$ cat src/rtl/fpq_round_ctrl.sv
// Round controller and first-press arbiter for the quiz buzzer.
// Sequences a round through a grab window and an answer window, latches
// the first contestant key (lowest index on a tie) and flags presses made
// before the round is opened as fouls. All outputs are registered.

// Single-key slice of the tie-break chain: a key wins only if it is pressed
// and no lower-index key is pressed in the same cycle.
module fpq_key_lane (
    input  logic pressed,
    input  logic blocked_in,
    output logic win,
    output logic blocked_out
);
    assign win         = pressed & ~blocked_in;
    assign blocked_out = blocked_in | pressed;
endmodule

module fpq_round_ctrl #(
    parameter logic [23:0] TICK_DIV  = 24'd12000000,
    parameter logic [7:0]  GRAB_TIME = 8'd10,
    parameter logic [7:0]  ANS_TIME  = 8'd30
) (
    input  logic       clk,
    input  logic       rst,
    input  logic       host_start_n,
    input  logic       host_clear_n,
    input  logic [3:0] key_pulse_n,
    output logic [2:0] state,
    output logic [1:0] active,
    output logic [3:0] channel,
    output logic [7:0] count,
    output logic       buzz,
    output logic       timeout
);
    localparam int NUM_KEYS = 4;

    typedef enum logic [2:0] {
        S_IDLE   = 3'd0,
        S_ARMED  = 3'd1,
        S_ANSWER = 3'd2,
        S_DONE   = 3'd3,
        S_FOUL   = 3'd4
    } state_t;

    localparam logic [1:0] ACT_NONE  = 2'b00;
    localparam logic [1:0] ACT_GRAB  = 2'b01;
    localparam logic [1:0] ACT_FOUL  = 2'b10;

    // Decoded, active-high view of one cycle's host and contestant inputs.
    typedef struct packed {
        logic                clear;
        logic                start;
        logic                press;
        logic [NUM_KEYS-1:0] win;
    } req_t;

    state_t              state_q;
    logic [23:0]         tick_cnt;
    logic                tick_exp;
    logic [NUM_KEYS-1:0] pressed;
    logic [NUM_KEYS-1:0] win_oh;
    logic [NUM_KEYS:0]   blocked;
    req_t                req;

    assign pressed    = ~key_pulse_n;
    assign blocked[0] = 1'b0;

    // Ripple tie-break: bit 0 has highest priority, so the result is one-hot
    // or zero by construction.
    genvar gi;
    generate
        for (gi = 0; gi < NUM_KEYS; gi++) begin : g_lane
            fpq_key_lane u_lane (
                .pressed     (pressed[gi]),
                .blocked_in  (blocked[gi]),
                .win         (win_oh[gi]),
                .blocked_out (blocked[gi+1])
            );
        end
    endgenerate

    assign req.clear = ~host_clear_n;
    assign req.start = ~host_start_n;
    assign req.press = blocked[NUM_KEYS];
    assign req.win   = win_oh;

    // The divider only advances inside the two timed windows; in other states
    // it sits at zero because every state entry clears it.
    assign tick_exp = ((state_q == S_ARMED) || (state_q == S_ANSWER)) &&
                      (tick_cnt == TICK_DIV - 24'd1);

    assign state = state_q;

    // Round FSM with registered outputs; priority is clear, press, start, tick.
    always_ff @(posedge clk) begin
        if (rst) begin
            state_q  <= S_IDLE;
            active   <= ACT_NONE;
            channel  <= '0;
            count    <= '0;
            buzz     <= 1'b0;
            timeout  <= 1'b0;
            tick_cnt <= '0;
        end else begin
            buzz <= 1'b0;
            if (req.clear) begin
                state_q  <= S_IDLE;
                active   <= ACT_NONE;
                channel  <= '0;
                count    <= '0;
                timeout  <= 1'b0;
                tick_cnt <= '0;
            end else begin
                unique case (state_q)
                    S_IDLE: begin
                        if (req.press) begin
                            // Pressing before the round opens is a foul, even
                            // when start arrives in the same cycle.
                            state_q  <= S_FOUL;
                            active   <= ACT_FOUL;
                            channel  <= req.win;
                            buzz     <= 1'b1;
                            tick_cnt <= '0;
                        end else if (req.start) begin
                            state_q  <= S_ARMED;
                            active   <= ACT_NONE;
                            channel  <= '0;
                            count    <= GRAB_TIME;
                            timeout  <= 1'b0;
                            tick_cnt <= '0;
                        end
                    end
                    S_ARMED: begin
                        if (req.press) begin
                            // A press on the final tick still wins the grab.
                            state_q  <= S_ANSWER;
                            active   <= ACT_GRAB;
                            channel  <= req.win;
                            count    <= ANS_TIME;
                            buzz     <= 1'b1;
                            tick_cnt <= '0;
                        end else if (tick_exp) begin
                            tick_cnt <= '0;
                            if (count <= 8'd1) begin
                                state_q <= S_DONE;
                                count   <= '0;
                                timeout <= 1'b1;
                                channel <= '0;
                            end else begin
                                count <= count - 8'd1;
                            end
                        end else begin
                            tick_cnt <= tick_cnt + 24'd1;
                        end
                    end
                    S_ANSWER: begin
                        // Keys and start are ignored; winner stays latched.
                        if (tick_exp) begin
                            tick_cnt <= '0;
                            if (count <= 8'd1) begin
                                state_q <= S_DONE;
                                count   <= '0;
                                timeout <= 1'b1;
                            end else begin
                                count <= count - 8'd1;
                            end
                        end else begin
                            tick_cnt <= tick_cnt + 24'd1;
                        end
                    end
                    S_DONE, S_FOUL: begin
                        // Terminal until clear or rst.
                    end
                    default: begin
                        state_q  <= S_IDLE;
                        active   <= ACT_NONE;
                        channel  <= '0;
                        count    <= '0;
                        timeout  <= 1'b0;
                        tick_cnt <= '0;
                    end
                endcase
            end
        end
    end

    // Structural invariants of the arbiter outputs.
    a_buzz_single: assert property (@(posedge clk) disable iff (rst) buzz |=> !buzz);
    a_chan_onehot: assert property (@(posedge clk) $onehot0(channel));
    a_win_onehot:  assert property (@(posedge clk) $onehot0(win_oh));

endmodule

$ cat config.mk
export PLATFORM = ihp-sg13g2
export DESIGN_NAME = fpq_round_ctrl
export DESIGN_NICKNAME = d
export VERILOG_FILES = /design/src/rtl/fpq_round_ctrl.sv
export SDC_FILE = /design/constraint.sdc
export NUM_CORES = 1
export LEC_CHECK = 0
export BUFFER_PORTS_ARGS = -buffer_cell sg13g2_buf_2
export CAP_MARGIN = 20
export CORE_MARGIN = 20
export CORE_UTILIZATION = 40
export CTS_CLUSTER_SIZE = 7
export DETAILED_ROUTE_END_ITERATION = 8
export PLACE_DENSITY = 0.7
export SYNTH_ARGS = -nofsm -noshare
export SYNTH_HDL_FRONTEND = slang
export SYNTH_SLANG_ARGS = --single-unit
export TNS_END_PERCENT = 30
$ cat constraint.sdc
create_clock -name clk -period 2 [get_ports clk]
set_input_delay 0.3 -clock clk [delete_from_list [all_inputs] [get_ports clk]]
set_output_delay 0.3 -clock clk [all_outputs]
set_load 0.02 [all_outputs]
# [Yosys cells after proc, flatten, opt, wreduce, memory -nomap -nowiden]
# Index checks and enable logic that the tools add are counted.
[word_totals] reg_bits=43 out_inout_bits=19 elab_cells=83
[op_classes] add_sub_neg=2 n_lt_le_gt_ge=1 n_eq_ne=12 muxes=34 n_bitwise=14 n_reduce_logical=13
[ops] cell="24-bit 2-to-1 mux" count=4
[ops] cell="24-bit one-hot mux with 4 select lines" count=1
[ops] cell="8-bit 2-to-1 mux" count=5
[ops] cell="8-bit one-hot mux with 4 select lines" count=1
[ops] cell="24-bit by 1-bit adder with 24-bit output, second input constant" count=1
[ops] cell="24-bit == test, second input constant" count=1
[ops] cell="4-bit 2-to-1 mux" count=5
[ops] cell="3-bit 2-to-1 mux" count=5
[ops] cell="3-bit one-hot mux with 4 select lines" count=1
[ops] cell="4-bit one-hot mux with 3 select lines" count=1
[ops] cell="8-bit by 1-bit <= comparator with 1-bit output, second input constant" count=1
[ops] cell="4-bit AND reduction" count=2
[ops] cell="8-bit by 1-bit subtractor with 8-bit output, second input constant" count=1
[ops] cell="1-bit inverter" count=7
[ops] cell="3-bit by 2-bit == test with 1-bit output, second input constant" count=2
[ops] cell="1-bit 2-to-1 mux" count=6
[ops] cell="2-bit 2-to-1 mux" count=3
[ops] cell="2-bit != test, second input constant" count=3
[ops] cell="3-bit by 2-bit != test with 1-bit output, second input constant" count=2
[ops] cell="2-bit one-hot mux with 3 select lines" count=1
[ops] cell="3-bit AND reduction" count=2
[ops] cell="2-bit OR reduction" count=3
[ops] cell="3-bit OR reduction" count=2
[ops] cell="4-bit inverter" count=1
[ops] cell="other kinds (11)" count=15

# [Depth between registers and ports, before layout]
# Gate-level depths: netlist of the first run.
[depth] depth_word=7 mapped_depth=8 depth_no_buf=5

# [By module]
# Synthesis of the first run repeated with hierarchy kept, for this count alone.
[unflattened] cells_unflattened=311 area_unflattened_um2=4722.7
[modules_own_cells] mod="fpq_round_ctrl" instances=1 cells_per_inst=303 area_per_inst_um2=4650.1
[modules_own_cells] mod="fpq_key_lane" instances=4 cells_per_inst=2 area_per_inst_um2=18.1

# [Worst setup path before layout of the first run]
# No wires, ideal clock.
[synth_timing] path_type="input -> register" startpoint="in key_pulse_n[3]" endpoint="reg tick_cnt[20]" arrival_ns=1.147 required_time_ns=1.876 path_slack_ns=0.729 stages=7 n_path_buf=2 cell_sequence="and4_1 -> buf_2 -> a21oi_1 -> nor3_1 -> o21ai_1 -> buf_2 -> a21oi_1"
[synth_via] elab_chain_len=4 word_cells_on_any_way=7
[synth_lines] item="start: declaration" line="27" text="input logic [3:0] key_pulse_n,"
[synth_lines] item="4-bit inverter *" line="65" text="assign pressed = ~key_pulse_n;"
[synth_lines] item="1-bit bitwise OR *" line="15" text="assign blocked_out = blocked_in | pressed;"
[synth_lines] item="24-bit 2-to-1 mux, or another cell as far along" line="134" text="if (req.press) begin"
[synth_lines] item="24-bit one-hot mux with 4 select lines / 2-bit AND reduction (equally long branches)"
[synth_lines] item="end signal: assignment" line="153" text="tick_cnt <= tick_cnt + 24'd1;"
[synth_lines] item="end signal: assignment" line="168" text="tick_cnt <= tick_cnt + 24'd1;"
[synth_lines] item="end: declaration" line="58" text="logic [23:0] tick_cnt;"
# Every way passes the cells marked *; elsewhere a longest branch is shown, timed or not.
# A chain may end at the register's enable or synchronous reset.

# [Worst setup path in the final report of the first run]
[layout_timing] startpoint="reg state_q[1], in the netlist state[1]" endpoint="reg tick_cnt[20]"
[layout_via] elab_chain_len=6 word_cells_on_any_way=14
[layout_lines] item="start: declaration" line="57" text="state_t state_q;"
[layout_lines] item="start signal: assignment" line="97" text="state_q <= S_IDLE;"
[layout_lines] item="start signal: assignment" line="107" text="state_q <= S_IDLE;"
[layout_lines] item="start signal: assignment" line="119" text="state_q <= S_FOUL;"
[layout_lines] item="3-bit by 1-bit == test with 1-bit output / 3-bit by 2-bit == test with 1-bit output (equally long branches)" line="89, 114"
[layout_lines] item="1-bit logical OR" line="89" text="assign tick_exp = ((state_q == S_ARMED) || (state_q == S_ANSWER)) &&"
[layout_lines] item="1-bit logical AND" line="89"
[layout_lines] item="24-bit 2-to-1 mux" line="142, 158"
[layout_lines] item="24-bit 2-to-1 mux" line="134"
[layout_lines] item="24-bit one-hot mux with 4 select lines" line="114" text="unique case (state_q)"
# Parallel ways exist; a longest one is shown, timed or not.

==> impl_metrics.sql, run 1 <==
INSERT INTO impl_metrics (metric_group, metric, value, unit) VALUES
('detailed_routing', 'route.metal3.wl', '4250', 'um'),
('setup_path', 'crit_path_top_delay_cell', 'dfrbpq_1', ''),
('power', 'share_comb_of_total_power', '0.043', ''),
('power', 'power.clock.fraction', '0.235', ''),
('cells_and_area', 'postLayoutCellArea', '0.00556', 'mm2'),
('logic_synthesis', 'netlist_instances', '327', ''),
('sta', 'tightest_slew', '0.429', 'ns'),
('logic_synthesis', 'synth-seq-cells', '43', ''),
('sta', 'number_of_endpoints_failing_setup_at_the_final_stage', '0', ''),
('logic_synthesis', 'yosysWarnings', '1', ''),
('cells_and_area', 'fillerInstances', '728', ''),
('power', 'power.static_leakage', '0.393', 'uW'),
('setup_path', 'timing.setup.critical_path_class', 'reg2reg', ''),
('status', 'outcome', 'finished, final reports clean', ''),
('setup_path', 'critical_path_depth', '8', ''),
('floorplanning', 'placement_rows', '28', ''),
('power', 'cellInternalPower', '1360', 'uW'),
('setup_path', 'ff2ff_setup_slack', '0.38', 'ns'),
('setup_path', 'cp_max_fo', '8', ''),
('placed_design', 'place_hpwl', '7510', 'um'),
('detailed_routing', 'drc', '0', ''),
('detailed_routing', 'route.metal4.wl', '410', 'um'),
('logic_synthesis', 'post-synth-top-area-fraction', '0.432', ''),
('setup_path', 'ff2ff_path_depth', '8', ''),
('global_route', 'grt-ovfl-total', '0', ''),
('logic_synthesis', 'synthTopCellsByCount', '43 x dfrbpq_1, 27 x a21oi_1, 24 x nand2_1, 24 x nand4_1, 24 x nor2_1', ''),
('logic_synthesis', 'synth_unique_cells', '32', ''),
('detailed_routing', 'drt-vias-per-instance', '6.37', ''),
('sta', 'fanout_violations', '0', ''),
('logic_synthesis', 'synth_top_flop_cell', 'dfrbpq_1', ''),
('clock_tree', 'clkSinkCount', '43', ''),
('setup_path', 'cp.arrival', '1.71', 'ns'),
('power', 'sequentialPowerShare', '0.722', ''),
('global_route', 'grt_pass1_vias', '2508', ''),
('detailed_routing', 'drt_pass1_iterations', '4', ''),
('placed_design', 'placedInstanceArea', '0.00540', 'mm2'),
('global_route', 'antenna_found_initial', '0', ''),
('power', 'pwr_density_cell', '291', 'mW/mm2'),
('clock_tree', 'clkSlewWorstSetupHoldPaths', '0.05', 'ns'),
('logic_synthesis', 'synth.most_common_cell', 'dfrbpq_1', ''),
('global_route', 'grt_pass1_wl', '15400', 'um'),
('setup_path', 'crit_path_end', 'tick_cnt[20]', ''),
('global_route', 'track_usage', '0.0599', ''),
('detailed_routing', 'via_count', '2612', ''),
('cells_and_area', 'num-nets-final', '415', ''),
('sta', 'rsz_0062_raised_after_global_routing', 'false', ''),
('global_route', 'maximum_number_of_pins_on_one_net_before_global_route_repair', '9', ''),
('clock_tree', 'clk-insertion-delay-late', '0.23', 'ns'),
('clock_tree', 'tritoncts', 'done', ''),
('sta', 'report.final.slew_viol_count', '0', ''),
('detailed_routing', 'top_layer_used', 'Metal4', ''),
('setup_path', 'critPathBufInv', '3', ''),
('logic_synthesis', 'ys_seq_area_frac', '0.432', ''),
('placed_design', 'gp_congestion', '0.453', ''),
('clock_tree', 'htree_levels', '3', ''),
('cells_and_area', 'fraction_of_layout_instances_using_a_drive_strength_above_1', '0.0951', ''),
('floorplanning', 'design.die.area', '0.0226', 'mm2'),
('placed_design', 'io_buffer_count', '26', ''),
('setup_path', 'path_cells', 'buf_1 > nor2_1 > a22oi_1 > buf_1 > buf_1 > nand3_1 > or3_1 > a21oi_1', ''),
('floorplanning', 'ios', '27', ''),
('setup_path', 'max_stage_delay', '0.25', 'ns'),
('sta', 'post_layout_minimum_cycle_time', '1.62', 'ns'),
('clock_tree', 'cts-resized-gates', '0', ''),
('setup_path', 'r2r-end', 'tick_cnt[20]', ''),
('floorplanning', 'die-height', '150', 'um'),
('cells_and_area', 'n_antenna_cell', '0', ''),
('detailed_routing', 'drt.antenna.violating_nets', '0', ''),
('setup_path', 'worst_ep_required_time', '2.10', 'ns'),
('floorplanning', 'core_area', '0.0116', 'mm2'),
('setup_path', 'path_delay_family', 'buffers and inverters', ''),
('logic_synthesis', 'synth_area_per_cell', '14.9', 'um2');
-- placed cells by master (no fill, tap or decap), drive strengths merged, types with 3 or more instances in the layout --
cell type,count
or2,4
nor3,17
dfrbpq,43
a22oi,6
nand2b,8
nand3,14
and3,3
and2,15
nor2b,11
nand3b,3
buf,54
o21ai,23
nor4,8
a21oi,27
nand2,24
inv,16
tiehi,43
a21o,3
nor2,25
xor2,9
nand4,24
or3,6
and4,9
xnor2,3
a221oi,9
-- registers in the layout, summed over array words and instances (netlist names) --
register  cells
active        2
buzz          1
channel       4
count         8
state         3
tick_cnt     24
timeout       1
-- per-layer routing --
layer   track usage  vias to the layer above
Metal1            -                     1342
Metal2        0.148                     1185
Metal3       0.0969                       85
Metal4            0                        0
Metal5            0                        -
-- layout make-up --
type	instances	area [um2]	share of cell area
tie cells	43	312	0.0561
inverters	11	59.9	0.0108
flip-flops and latches	43	2110	0.379
multi-input cells	254	2550	0.459
repair buffers	45	374	0.0672
clock buffers	9	131	0.0235
clock inverters	5	27.2	0.00490
-- power by group through the flow --
stage	combinational (uW)	clock, uW	sequential (uW)
after global placement	66.9	0	1180
after detailed placement	67.5	0	1180
after global routing	78.4	426	1170
after CTS	67.8	394	1170
final	69.1	381	1170
after floorplan	41.3	0	1190
-- cells by family after synthesis --
logic type / after synthesis / share of synthesized area
AND/OR/NAND/NOR: 173 / 0.343
AO/OA/AOI/OAI: 68 / 0.141
flip-flops: 43 / 0.432
buffers and inverters: 29 / 0.0428
XOR/XNOR: 12 / 0.0358
multiplexers: 1 / 0.00372
other: 1 / 0.00149
-- through the flow --
step / power, uW / hold slack (ns) / util / cells / setup slack, ns
after floorplan: 1230 / 0.290 / - / 369 / 0.729
after global placement: 1250 / 0.286 / 0.464 / 396 / 0.387
after detailed placement: 1250 / 0.289 / 0.464 / 396 / 0.302
after CTS: 1630 / 0.255 / 0.478 / 410 / 0.385
after global routing: 1670 / 0.248 / 0.478 / 410 / 0.225
final: 1620 / 0.269 / 0.478 / 410 / 0.384
-- tightest hold or removal path: stages --
cell     delay (ns)
buf_2          0.08
nand4_1        0.05
o21ai_1        0.04
-- worst min-delay path by stage --
stage	from	to	slack, ns	cells after the start
after floorplan	tick_cnt[22]	tick_cnt[22]	0.29	2
after global placement	channel[2]	channel[2]	0.29	2
after detailed placement	channel[1]	channel[1]	0.29	2
after CTS	key_pulse_n[1]	channel[3]	0.26	3
after global routing	key_pulse_n[1]	channel[3]	0.25	3
final	key_pulse_n[1]	channel[3]	0.27	3
Note: power is estimated with default switching activity, not from simulation.
==> run 2, diff against run 1 <==
--- a/config.mk
+++ b/config.mk
@@ -5,13 +5,14 @@
 export SDC_FILE = /design/constraint.sdc
 export NUM_CORES = 1
 export LEC_CHECK = 0
+export ABC_AREA = 1
 export BUFFER_PORTS_ARGS = -buffer_cell sg13g2_buf_2
 export CAP_MARGIN = 20
 export CORE_MARGIN = 20
 export CORE_UTILIZATION = 40
 export CTS_CLUSTER_SIZE = 7
 export DETAILED_ROUTE_END_ITERATION = 8
-export PLACE_DENSITY = 0.7
+export PLACE_DENSITY = 0.73
 export SYNTH_ARGS = -nofsm -noshare
 export SYNTH_HDL_FRONTEND = slang
 export SYNTH_SLANG_ARGS = --single-unit
==> constraint.sdc (replaced) <==
create_clock -name clk -period 1.4 [get_ports clk]
set_input_delay 0.21 -clock clk [delete_from_list [all_inputs] [get_ports clk]]
set_output_delay 0.21 -clock clk [all_outputs]
set_load 0.02 [all_outputs]
==> run 2 against run 1 <==
Effect of this change:
- the flow now finishes with violations (setup timing)
- sequential share of layout area up 1.9 points
- hold slack lost 0.088 ns
- synthesized area fell by 12%
- clock power is 42% higher
- critical path type unchanged
- largest cell class is now registers
==> impl_metrics.sql, run 2 <==
INSERT INTO impl_metrics (metric_group, metric, value, unit) VALUES
('floorplanning', 'die-height', '143', 'um'),
('cells_and_area', 'fraction_of_layout_instances_using_a_drive_strength_above_1', '0.179', ''),
('clock_tree', 'cts-root-buf', 'buf_4', ''),
('sta', 'slew_headroom', '0.908', ''),
('detailed_routing', 'route.metal3.wl', '3330', 'um'),
('logic_synthesis', 'synth_area_per_cell', '14.0', 'um2'),
('cells_and_area', 'finish.utilization', '0.528', ''),
('logic_synthesis', 'yosysWarnings', '1', ''),
('cells_and_area', 'layout_common_cells', '49 x inv_1, 46 x nor2_1, 43 x tiehi, 42 x nand2_1, 42 x buf_1', ''),
('setup_path', 'timing.critical_path.to_type', 'flop', ''),
('sta', 'final-hold-violation-count', '0', ''),
('cells_and_area', 'flip_flop_count_of_the_largest_register_after_layout', '24', ''),
('sta', 'skew', '0.00446', 'ns'),
('sta', 'post_layout_minimum_cycle_time', '1.40', 'ns'),
('detailed_routing', 'initialDrtViolationCount', '141', ''),
('placed_design', 'io_buffer_count', '26', ''),
('cells_and_area', 'largest-register', 'tick_cnt', ''),
('detailed_routing', 'route.metal4.wl', '453', 'um'),
('worst_hold_path', 'worstHoldPathType', 'in2reg', ''),
('sta', 'maxClockFrequency', '714', 'MHz'),
('logic_synthesis', 'post-synth-top-area-cell', 'dfrbpq_1', ''),
('clock_tree', 'clkSlewWorstSetupHoldPaths', '0.05', 'ns'),
('clock_tree', 'tritoncts', 'done', ''),
('detailed_routing', 'drt-vias-per-instance', '5.27', ''),
('sta', 'number_of_endpoints_failing_setup_at_the_final_stage', '1', ''),
('setup_path', 'ff2ff_setup_slack', '-0.0006', 'ns'),
('clock_tree', 'cts_hold_repair.buffers', '0', ''),
('setup_path', 'crit_start', 'tick_cnt[11]', ''),
('logic_synthesis', 'netlist_instances', '306', ''),
('power', 'power.static_leakage', '0.314', 'uW'),
('logic_synthesis', 'post-synth-top-area-fraction', '0.492', ''),
('status', 'violated_checks', 'setup timing', ''),
('sta', 'rsz_0062_raised_after_global_routing', 'true', ''),
('sta', 'tightest_slew', '0.230', 'ns'),
('setup_path', 'cp_max_fo', '4', ''),
('power', 'pwr_density_cell', '454', 'mW/mm2'),
('detailed_routing', 'drc', '0', ''),
('placed_design', 'placed_cells', '403', ''),
('detailed_routing', 'post_drt_wl_per_cell', '18.8', 'um'),
('setup_path', 'ff2ff_path_depth', '12', ''),
('global_route', 'maximum_number_of_pins_on_one_net_before_global_route_repair', '9', ''),
('global_route', 'grt_pass1_wl', '12400', 'um'),
('floorplanning', 'placement_rows', '26', ''),
('sta', 'final.hold.worst_slack', '0.182', 'ns'),
('floorplanning', 'effective_utilization_at_floorplan', '0.422', ''),
('detailed_routing', 'drt.antenna.violating_nets', '0', ''),
('status', 'outcome', 'complete, but fails checks', ''),
('detailed_routing', 'drt-total-wl', '8110', 'um'),
('setup_path', 'path_common_cell', 'buf_1', ''),
('setup_path', 'cp.arrival', '1.51', 'ns'),
('clock_tree', 'clock_tree.buffer_depth', '2', ''),
('sta', 'report.final.slew_viol_count', '0', ''),
('setup_path', 'crit_path_top_delay_cell', 'dfrbpq_2', ''),
('sta', 'fanout_violations', '0', ''),
('global_route', 'antenna_found_initial', '0', ''),
('setup_path', 'timing.rr.start', 'tick_cnt[11]', ''),
('setup_path', 'worstSetupStartpointType', 'flop', ''),
('floorplanning', 'core_area', '0.0101', 'mm2'),
('clock_tree', 'cts-buffers-inserted', '9', ''),
('placed_design', 'gp_congestion', '0.453', ''),
('logic_synthesis', 'ys_seq_area_frac', '0.492', ''),
('cells_and_area', 'num-nets-final', '436', ''),
('logic_synthesis', 'synth-seq-cells', '43', ''),
('floorplanning', 'ios', '27', ''),
('cells_and_area', 'layout-area-overhead-vs-synth', '25.1', '%'),
('global_route', 'grt-ovfl-total', '0', ''),
('cells_and_area', 'instances_no_fill', '431', ''),
('setup_path', 'path_cells', 'buf_1 > inv_1 > nor4_1 > nand4_1 > buf_2 > buf_1 > nor2_2 > nand3_1 > buf_1 > nand2_1 > nand2b_1 > a21oi_1', ''),
('logic_synthesis', 'cell_area_after_technology_mapping', '0.00428', 'mm2'),
('logic_synthesis', 'synth_unique_cells', '30', ''),
('clock_tree', 'clkSinkCount', '43', ''),
('logic_synthesis', 'synthTopCellsByCount', '47 x nor2_1, 44 x inv_1, 44 x nand2_1, 43 x dfrbpq_1, 27 x a21oi_1', ''),
('detailed_routing', 'drt_pass1_iterations', '4', ''),
('power', 'power.ir.vdd_worst', '4800', 'uV'),
('sta', 'finalCritPeriodShare', '1.00', ''),
('flow_run', 'max_cap_viol_count', '0', ''),
('sta', 'fin_tns_setup', '-0.000588', 'ns'),
('setup_path', 'worst_ep_required_time', '1.51', 'ns'),
('cells_and_area', 'top_regs', 'tick_cnt (24), count (8), channel (4)', ''),
('setup_path', 'max_stage_delay', '0.21', 'ns'),
('global_route', 'grt_pass1_vias', '2196', ''),
('floorplanning', 'die_width', '143', 'um'),
('setup_path', 'crit_path_end', 'count[1]', ''),
('logic_synthesis', 'synth_top_flop_cell', 'dfrbpq_1', ''),
('floorplanning', 'design.die.area', '0.0206', 'mm2'),
('logic_synthesis', 'synth.most_common_cell', 'nor2_1', ''),
('cells_and_area', 'n_antenna_cell', '0', ''),
('global_route', 'track_usage', '0.0535', ''),
('setup_path', 'timing.setup.critical_path_class', 'reg2reg', ''),
('clock_tree', 'htree_levels', '3', ''),
('power', 'power', '2430', 'uW'),
('logic_synthesis', 'synth.area.top_cells', 'dfrbpq_1 49%, nor2_1 8.0%, nand2_1 7.5%', ''),
('clock_tree', 'clk-insertion-delay-late', '0.23', 'ns'),
('setup_path', 'r2r-end', 'count[1]', ''),
('floorplanning', 'tap_cells', '0', ''),
('placed_design', 'place_hpwl', '5970', 'um'),
('detailed_routing', 'wirelength_metal2', '4310', 'um'),
('detailed_routing', 'via_count', '2273', ''),
('cells_and_area', 'final_common_cell', 'inv_1', ''),
('sta', 'minimum_setup_slack_in_the_final_design', '-0.000588', 'ns');
## run 2: cell count changes after synthesis, sizes merged, moves of 6 or more
cell / previous run / this run
nand4: 24 / 5
a221oi: 9 / 3
o21ai: 23 / 12
or3: 6 / 0
and4: 9 / 0
and2: 15 / 3
buf: 18 / 4
inv: 11 / 49
xor2: 9 / 1
nor2: 25 / 51
nor2b: 11 / 4
nand2: 24 / 48
nor3: 17 / 26
## run 2: worst min-delay path by stage
stage	from	to	slack, ns	depth (start not counted)
detailed placement	tick_cnt[21]	tick_cnt[21]	0.28	2
finish	key_pulse_n[1]	channel[2]	0.18	3
global route	key_pulse_n[1]	channel[2]	0.17	3
floorplan	tick_cnt[21]	tick_cnt[21]	0.26	2
CTS	key_pulse_n[1]	channel[2]	0.17	3
global placement	tick_cnt[21]	tick_cnt[21]	0.27	2
## run 2: report_power, final
group	switching [uW]	internal, uW	total (uW)
logic	135	66.2	201
registers	8.97	1680	1690
clock network	293	247	540
total	436	1990	2430
## run 2: logic make-up after synthesis
family                    count (synthesis)  synth area share
buffers and inverters                    53            0.0755
xor gates and xnor gates                  3            0.0102
other                                     1           0.00170
and+or+nand+nor                         159             0.313
DFF                                      43             0.492
AOI/OAI and AO/OA                        47             0.107
## run 2: layout make-up
cell class	instances	area, um2
fill	610	4790
timing repair buffer	73	597
clock inverter	5	27.2
sequential	43	2130
clock buffer	9	131
multi-input combinational	209	1880
tie	43	312
inverter	49	276
## run 2: routing by layer
layer | share of wire | vias to the layer above | GRT usage
Metal3 | 0.41 | 73 | 0.0820
Metal2 | 0.53 | 959 | 0.137
Metal4 | 0.056 | 5 | 0.00138
Metal5 | 0.0028 | - | 0
Metal1 | - | 1236 | -
## run 2: stage by stage
| step | setup WS [ns] | instance area [um2] |
|---|---|---|
| 6_report | -0.000588 | 5350 |
| 5_1_grt | -0.131 | 5350 |
| 4_1_cts | 0.0246 | 5190 |
| 3_5_place_dp | -0.0388 | 5010 |
| 3_3_place_gp | 0.0227 | 5010 |
| 2_1_floorplan | 0.119 | 4580 |
## run 2: critical path: cells and delay by family (launching register included)
family	cells	cell delay, ns
AND/OR/NAND/NOR	6	0.58
buffers and inverters	5	0.42
flip-flops	1	0.21
AO/OA/AOI/OAI	1	0.07
## run 2: what timing repair did
item	4_1_cts	5_1_grt
pin swaps	0	6
setup buffers	1	13
resized for setup	0	23
setup endpoints to repair	3	26
==> run 3, diff against run 2 <==
--- a/config.mk
+++ b/config.mk
@@ -13,7 +13,9 @@
 export CTS_CLUSTER_SIZE = 7
 export DETAILED_ROUTE_END_ITERATION = 8
 export PLACE_DENSITY = 0.73
+export SETUP_SLACK_MARGIN = 0.15
 export SYNTH_ARGS = -nofsm -noshare
 export SYNTH_HDL_FRONTEND = slang
+export SYNTH_HIERARCHICAL = 1
 export SYNTH_SLANG_ARGS = --single-unit
 export TNS_END_PERCENT = 30
==> run 3 against run 2 <==
Effect of this change:
- the run now ends clean
- hold slack improved by 0.037 ns
- clock-buffer cell count did not move
- register-to-register slack improved by 0.11 ns
- sequential share of layout area fell by 5.9 points
- clock power barely moved
- clock skew rose by 0.0060 ns
- combinational power barely moved
- via count rose by 16%
==> impl_metrics.sql, run 3 <==
INSERT INTO impl_metrics (metric_group, metric, value, unit) VALUES
('sta', 'skew', '0.0105', 'ns'),
('logic_synthesis', 'post-synth-top-area-cell', 'dfrbpq_1', ''),
('worst_hold_path', 'worst_hold_startpoint', 'key_pulse_n[0]', ''),
('setup_path', 'timing.critical_path.to_type', 'flop', ''),
('sta', 'finalCritPeriodShare', '0.943', ''),
('floorplanning', 'effective_utilization_at_floorplan', '0.422', ''),
('global_route', 'maximum_number_of_pins_on_one_net_before_global_route_repair', '9', ''),
('status', 'outcome', 'finished, final reports clean', ''),
('setup_path', 'cp_max_fo', '3', ''),
('clock_tree', 'htree_levels', '3', ''),
('placed_design', 'placed_cells', '453', ''),
('sta', 'rsz_0062_raised_after_global_routing', 'true', ''),
('setup_path', 'worst_ep_required_time', '1.52', 'ns'),
('sta', 'report.final.slew_viol_count', '0', ''),
('cells_and_area', 'top_regs', 'tick_cnt (24), count (8), channel (4)', ''),
('setup_path', 'ff2ff_path_depth', '12', ''),
('logic_synthesis', 'synth_unique_cells', '30', ''),
('floorplanning', 'ios', '27', ''),
('detailed_routing', 'post_drt_wl_per_cell', '19.2', 'um'),
('logic_synthesis', 'ys_seq_area_frac', '0.457', ''),
('global_route', 'grt_pass1_vias', '2564', ''),
('logic_synthesis', 'synth-seq-cells', '43', ''),
('cells_and_area', 'fillerInstances', '631', ''),
('sta', 'final-hold-violation-count', '0', ''),
('sta', 'number_of_endpoints_failing_setup_at_the_final_stage', '0', ''),
('power', 'power.static_leakage', '0.313', 'uW'),
('detailed_routing', 'initialDrtViolationCount', '180', ''),
('clock_tree', 'clkSinkCount', '43', ''),
('detailed_routing', 'route.metal4.wl', '447', 'um'),
('clock_tree', 'cts-root-buf', 'buf_4', ''),
('setup_path', 'timing.setup.critical_path_class', 'in2reg', ''),
('clock_tree', 'cts-buffers-inserted', '9', ''),
('logic_synthesis', 'synthTopCellsByCount', '56 x nand2_1, 44 x inv_1, 43 x dfrbpq_1, 40 x nor2_1', ''),
('sta', 'tightest_slew', '0.185', 'ns'),
('detailed_routing', 'wirelength_metal2', '5340', 'um'),
('placed_design', 'place_hpwl', '6950', 'um'),
('cells_and_area', 'layout-area-overhead-vs-synth', '36.9', '%'),
('detailed_routing', 'drt.antenna.violating_nets', '0', ''),
('detailed_routing', 'drt-vias-per-instance', '5.24', ''),
('detailed_routing', 'top_layer_used', 'Metal4', ''),
('logic_synthesis', 'synth.most_common_cell', 'nand2_1', ''),
('logic_synthesis', 'post-synth-top-area-fraction', '0.457', ''),
('sta', 'fanout_violations', '0', ''),
('logic_synthesis', 'yosysWarnings', '7', ''),
('cells_and_area', 'total_area_of_multi_input_combinational_cells', '0.00232', 'mm2'),
('floorplanning', 'design.die.area', '0.0217', 'mm2'),
('cells_and_area', 'sequential_cell_area', '0.00213', 'mm2'),
('detailed_routing', 'via_count', '2646', ''),
('setup_path', 'ff2ff_setup_slack', '0.11', 'ns'),
('cells_and_area', 'n_antenna_cell', '0', ''),
('global_route', 'track_usage', '0.0594', ''),
('floorplanning', 'core_area', '0.0109', 'mm2'),
('cells_and_area', 'instances_no_fill', '505', ''),
('floorplanning', 'die_width', '147', 'um'),
('setup_path', 'worstSetupStartpointType', 'input pin', ''),
('clock_tree', 'clkSlewWorstSetupHoldPaths', '0.04', 'ns'),
('sta', 'maxClockFrequency', '757', 'MHz'),
('detailed_routing', 'drt_pass1_iterations', '5', ''),
('flow_run', 'max_cap_viol_count', '0', ''),
('sta', 'fin_tns_setup', '0', 'ns'),
('sta', 'post_layout_minimum_cycle_time', '1.32', 'ns'),
('worst_hold_path', 'hold_depth', '6', ''),
('clock_tree', 'clock_tree.buffer_depth', '2', ''),
('setup_path', 'r2r-end', 'tick_cnt[16]', ''),
('power', 'pwr_density_cell', '384', 'mW/mm2'),
('cells_and_area', 'layout_common_cells', '74 x buf_1, 43 x tiehi, 39 x inv_1, 37 x nand2_1, 35 x nor2_1', ''),
('global_route', 'grt-ovfl-total', '0', ''),
('cells_and_area', 'final_common_cell', 'buf_1', ''),
('setup_path', 'cp.arrival', '1.44', 'ns'),
('placed_design', 'io_buffer_count', '26', ''),
('cells_and_area', 'largest-register', 'tick_cnt', ''),
('worst_hold_path', 'worstHoldPathType', 'in2reg', ''),
('logic_synthesis', 'cell_area_after_technology_mapping', '0.00460', 'mm2'),
('worst_hold_path', 'worst_hold_endpoint', 'channel[0]', ''),
('cells_and_area', 'fraction_of_layout_instances_using_a_drive_strength_above_1', '0.301', ''),
('floorplanning', 'placement_rows', '27', ''),
('logic_synthesis', 'netlist_instances', '339', ''),
('cells_and_area', 'flip_flop_count_of_the_largest_register_after_layout', '24', ''),
('logic_synthesis', 'synth_top_flop_cell', 'dfrbpq_1', ''),
('cells_and_area', 'num-nets-final', '510', ''),
('setup_path', 'timing.rr.start', 'state[2]', ''),
('clock_tree', 'tritoncts', 'done', ''),
('floorplanning', 'die-height', '147', 'um'),
('detailed_routing', 'drc', '0', ''),
('logic_synthesis', 'synth.area.top_cells', 'dfrbpq_1 46%, nand2_1 8.8%, nor2_1 6.3%', ''),
('placed_design', 'gp_congestion', '0.462', ''),
('logic_synthesis', 'synth_area_per_cell', '13.6', 'um2'),
('detailed_routing', 'drt-total-wl', '9680', 'um'),
('global_route', 'antenna_found_initial', '0', ''),
('sta', 'slew_headroom', '0.926', ''),
('clock_tree', 'clk-insertion-delay-late', '0.24', 'ns'),
('detailed_routing', 'route.metal3.wl', '3890', 'um'),
('floorplanning', 'tap_cells', '0', ''),
('power', 'power.ir.vdd_worst', '4290', 'uV'),
('global_route', 'grt_pass1_wl', '14600', 'um');
[run 3: cell count changes in the layout (fill, tap and decap cells not counted), sizes merged, moves of 4 or more]
cell,previous run,this run
buf,82,121
inv,54,62
nand2,48,64
nand3,9,16
nor3,26,30
o21ai,12,16
[run 3: worst max-delay path by stage]
stage | slack, ns | end | cells past startpoint | start
after floorplan | 0.05 | state[0] | 17 | key_pulse_n[0]
after global placement | -0.11 | tick_cnt[16] | 19 | key_pulse_n[0]
after detailed placement | -0.22 | tick_cnt[11] | 18 | key_pulse_n[0]
after CTS | 0.13 | timeout | 10 | tick_cnt[15]
after global routing | 0.02 | tick_cnt[16] | 21 | key_pulse_n[0]
final | 0.08 | tick_cnt[16] | 21 | key_pulse_n[0]
[run 3: what timing repair did]
item | in CTS | in global routing
pin swaps | 14 | 30
hold buffers | 0 | 0
setup buffers | 12 | 26
endpoints found under the setup margin | 37 | 40
gates cloned | 0 | 0
resized for setup | 18 | 49
[run 3: layer usage]
metal,track usage,vias up
Metal1,-,1421
Metal2,0.158,1145
Metal3,0.0877,80
Metal4,0.00128,0
Metal5,0,-
[run 3: logic make-up (layout without fill, tap and decap cells)]
family | after synthesis | count (layout) | synth area share
buffers and inverters | 60 | 183 | 0.0808
other | 2 | 45 | 0.00315
AOI/OAI and AO/OA | 45 | 45 | 0.0910
xor gates and xnor gates | 4 | 4 | 0.0126
DFF | 43 | 43 | 0.457
and+or+nand+nor | 185 | 185 | 0.355
[run 3: area by class of cell]
class | count | area share
clock inverter | 5 | 0.00432
inverter | 57 | 0.0628
multi-input combinational | 234 | 0.368
sequential | 43 | 0.339
clock buffer | 9 | 0.0207
tie | 45 | 0.0518
timing repair buffer | 112 | 0.154
[run 3: report_power, final]
part	switching, uW	internal, uW	total, uW
Clock	290	247	538
Combinational	124	76.0	200
Sequential	6.74	1670	1680
[run 3: worst max-delay path: stages]
cell and delay [ns]:
buf_16 0.06, inv_8 0.02, inv_8 0.02, nand2_2 0.03
inv_2 0.03, nand2_2 0.04, inv_2 0.03, nand2_2 0.04
inv_2 0.03, nand2_2 0.04, inv_2 0.03, nand4_1 0.05
buf_1 0.08, nand4_1 0.11, buf_2 0.12, nor4_2 0.14
buf_2 0.13, buf_1 0.07, nand4_1 0.08, nand2_1 0.05
nor2_1 0.04
[run 3: metrics by stage]
| stage | hold WS (ns) | total power, uW | setup WS [ns] | utilization | area (um2) |
|---|---|---|---|---|---|
| floorplan | 0.278 | 1810 | 0.0542 | - | 5000 |
| global placement | 0.285 | 1870 | -0.109 | 0.510 | 5580 |
| detailed placement | 0.292 | 1870 | -0.219 | 0.510 | 5580 |
| CTS | 0.213 | 2420 | 0.125 | 0.539 | 5890 |
| global route | 0.197 | 2520 | 0.0160 | 0.577 | 6300 |
| finish | 0.219 | 2420 | 0.0794 | 0.577 | 6300 |
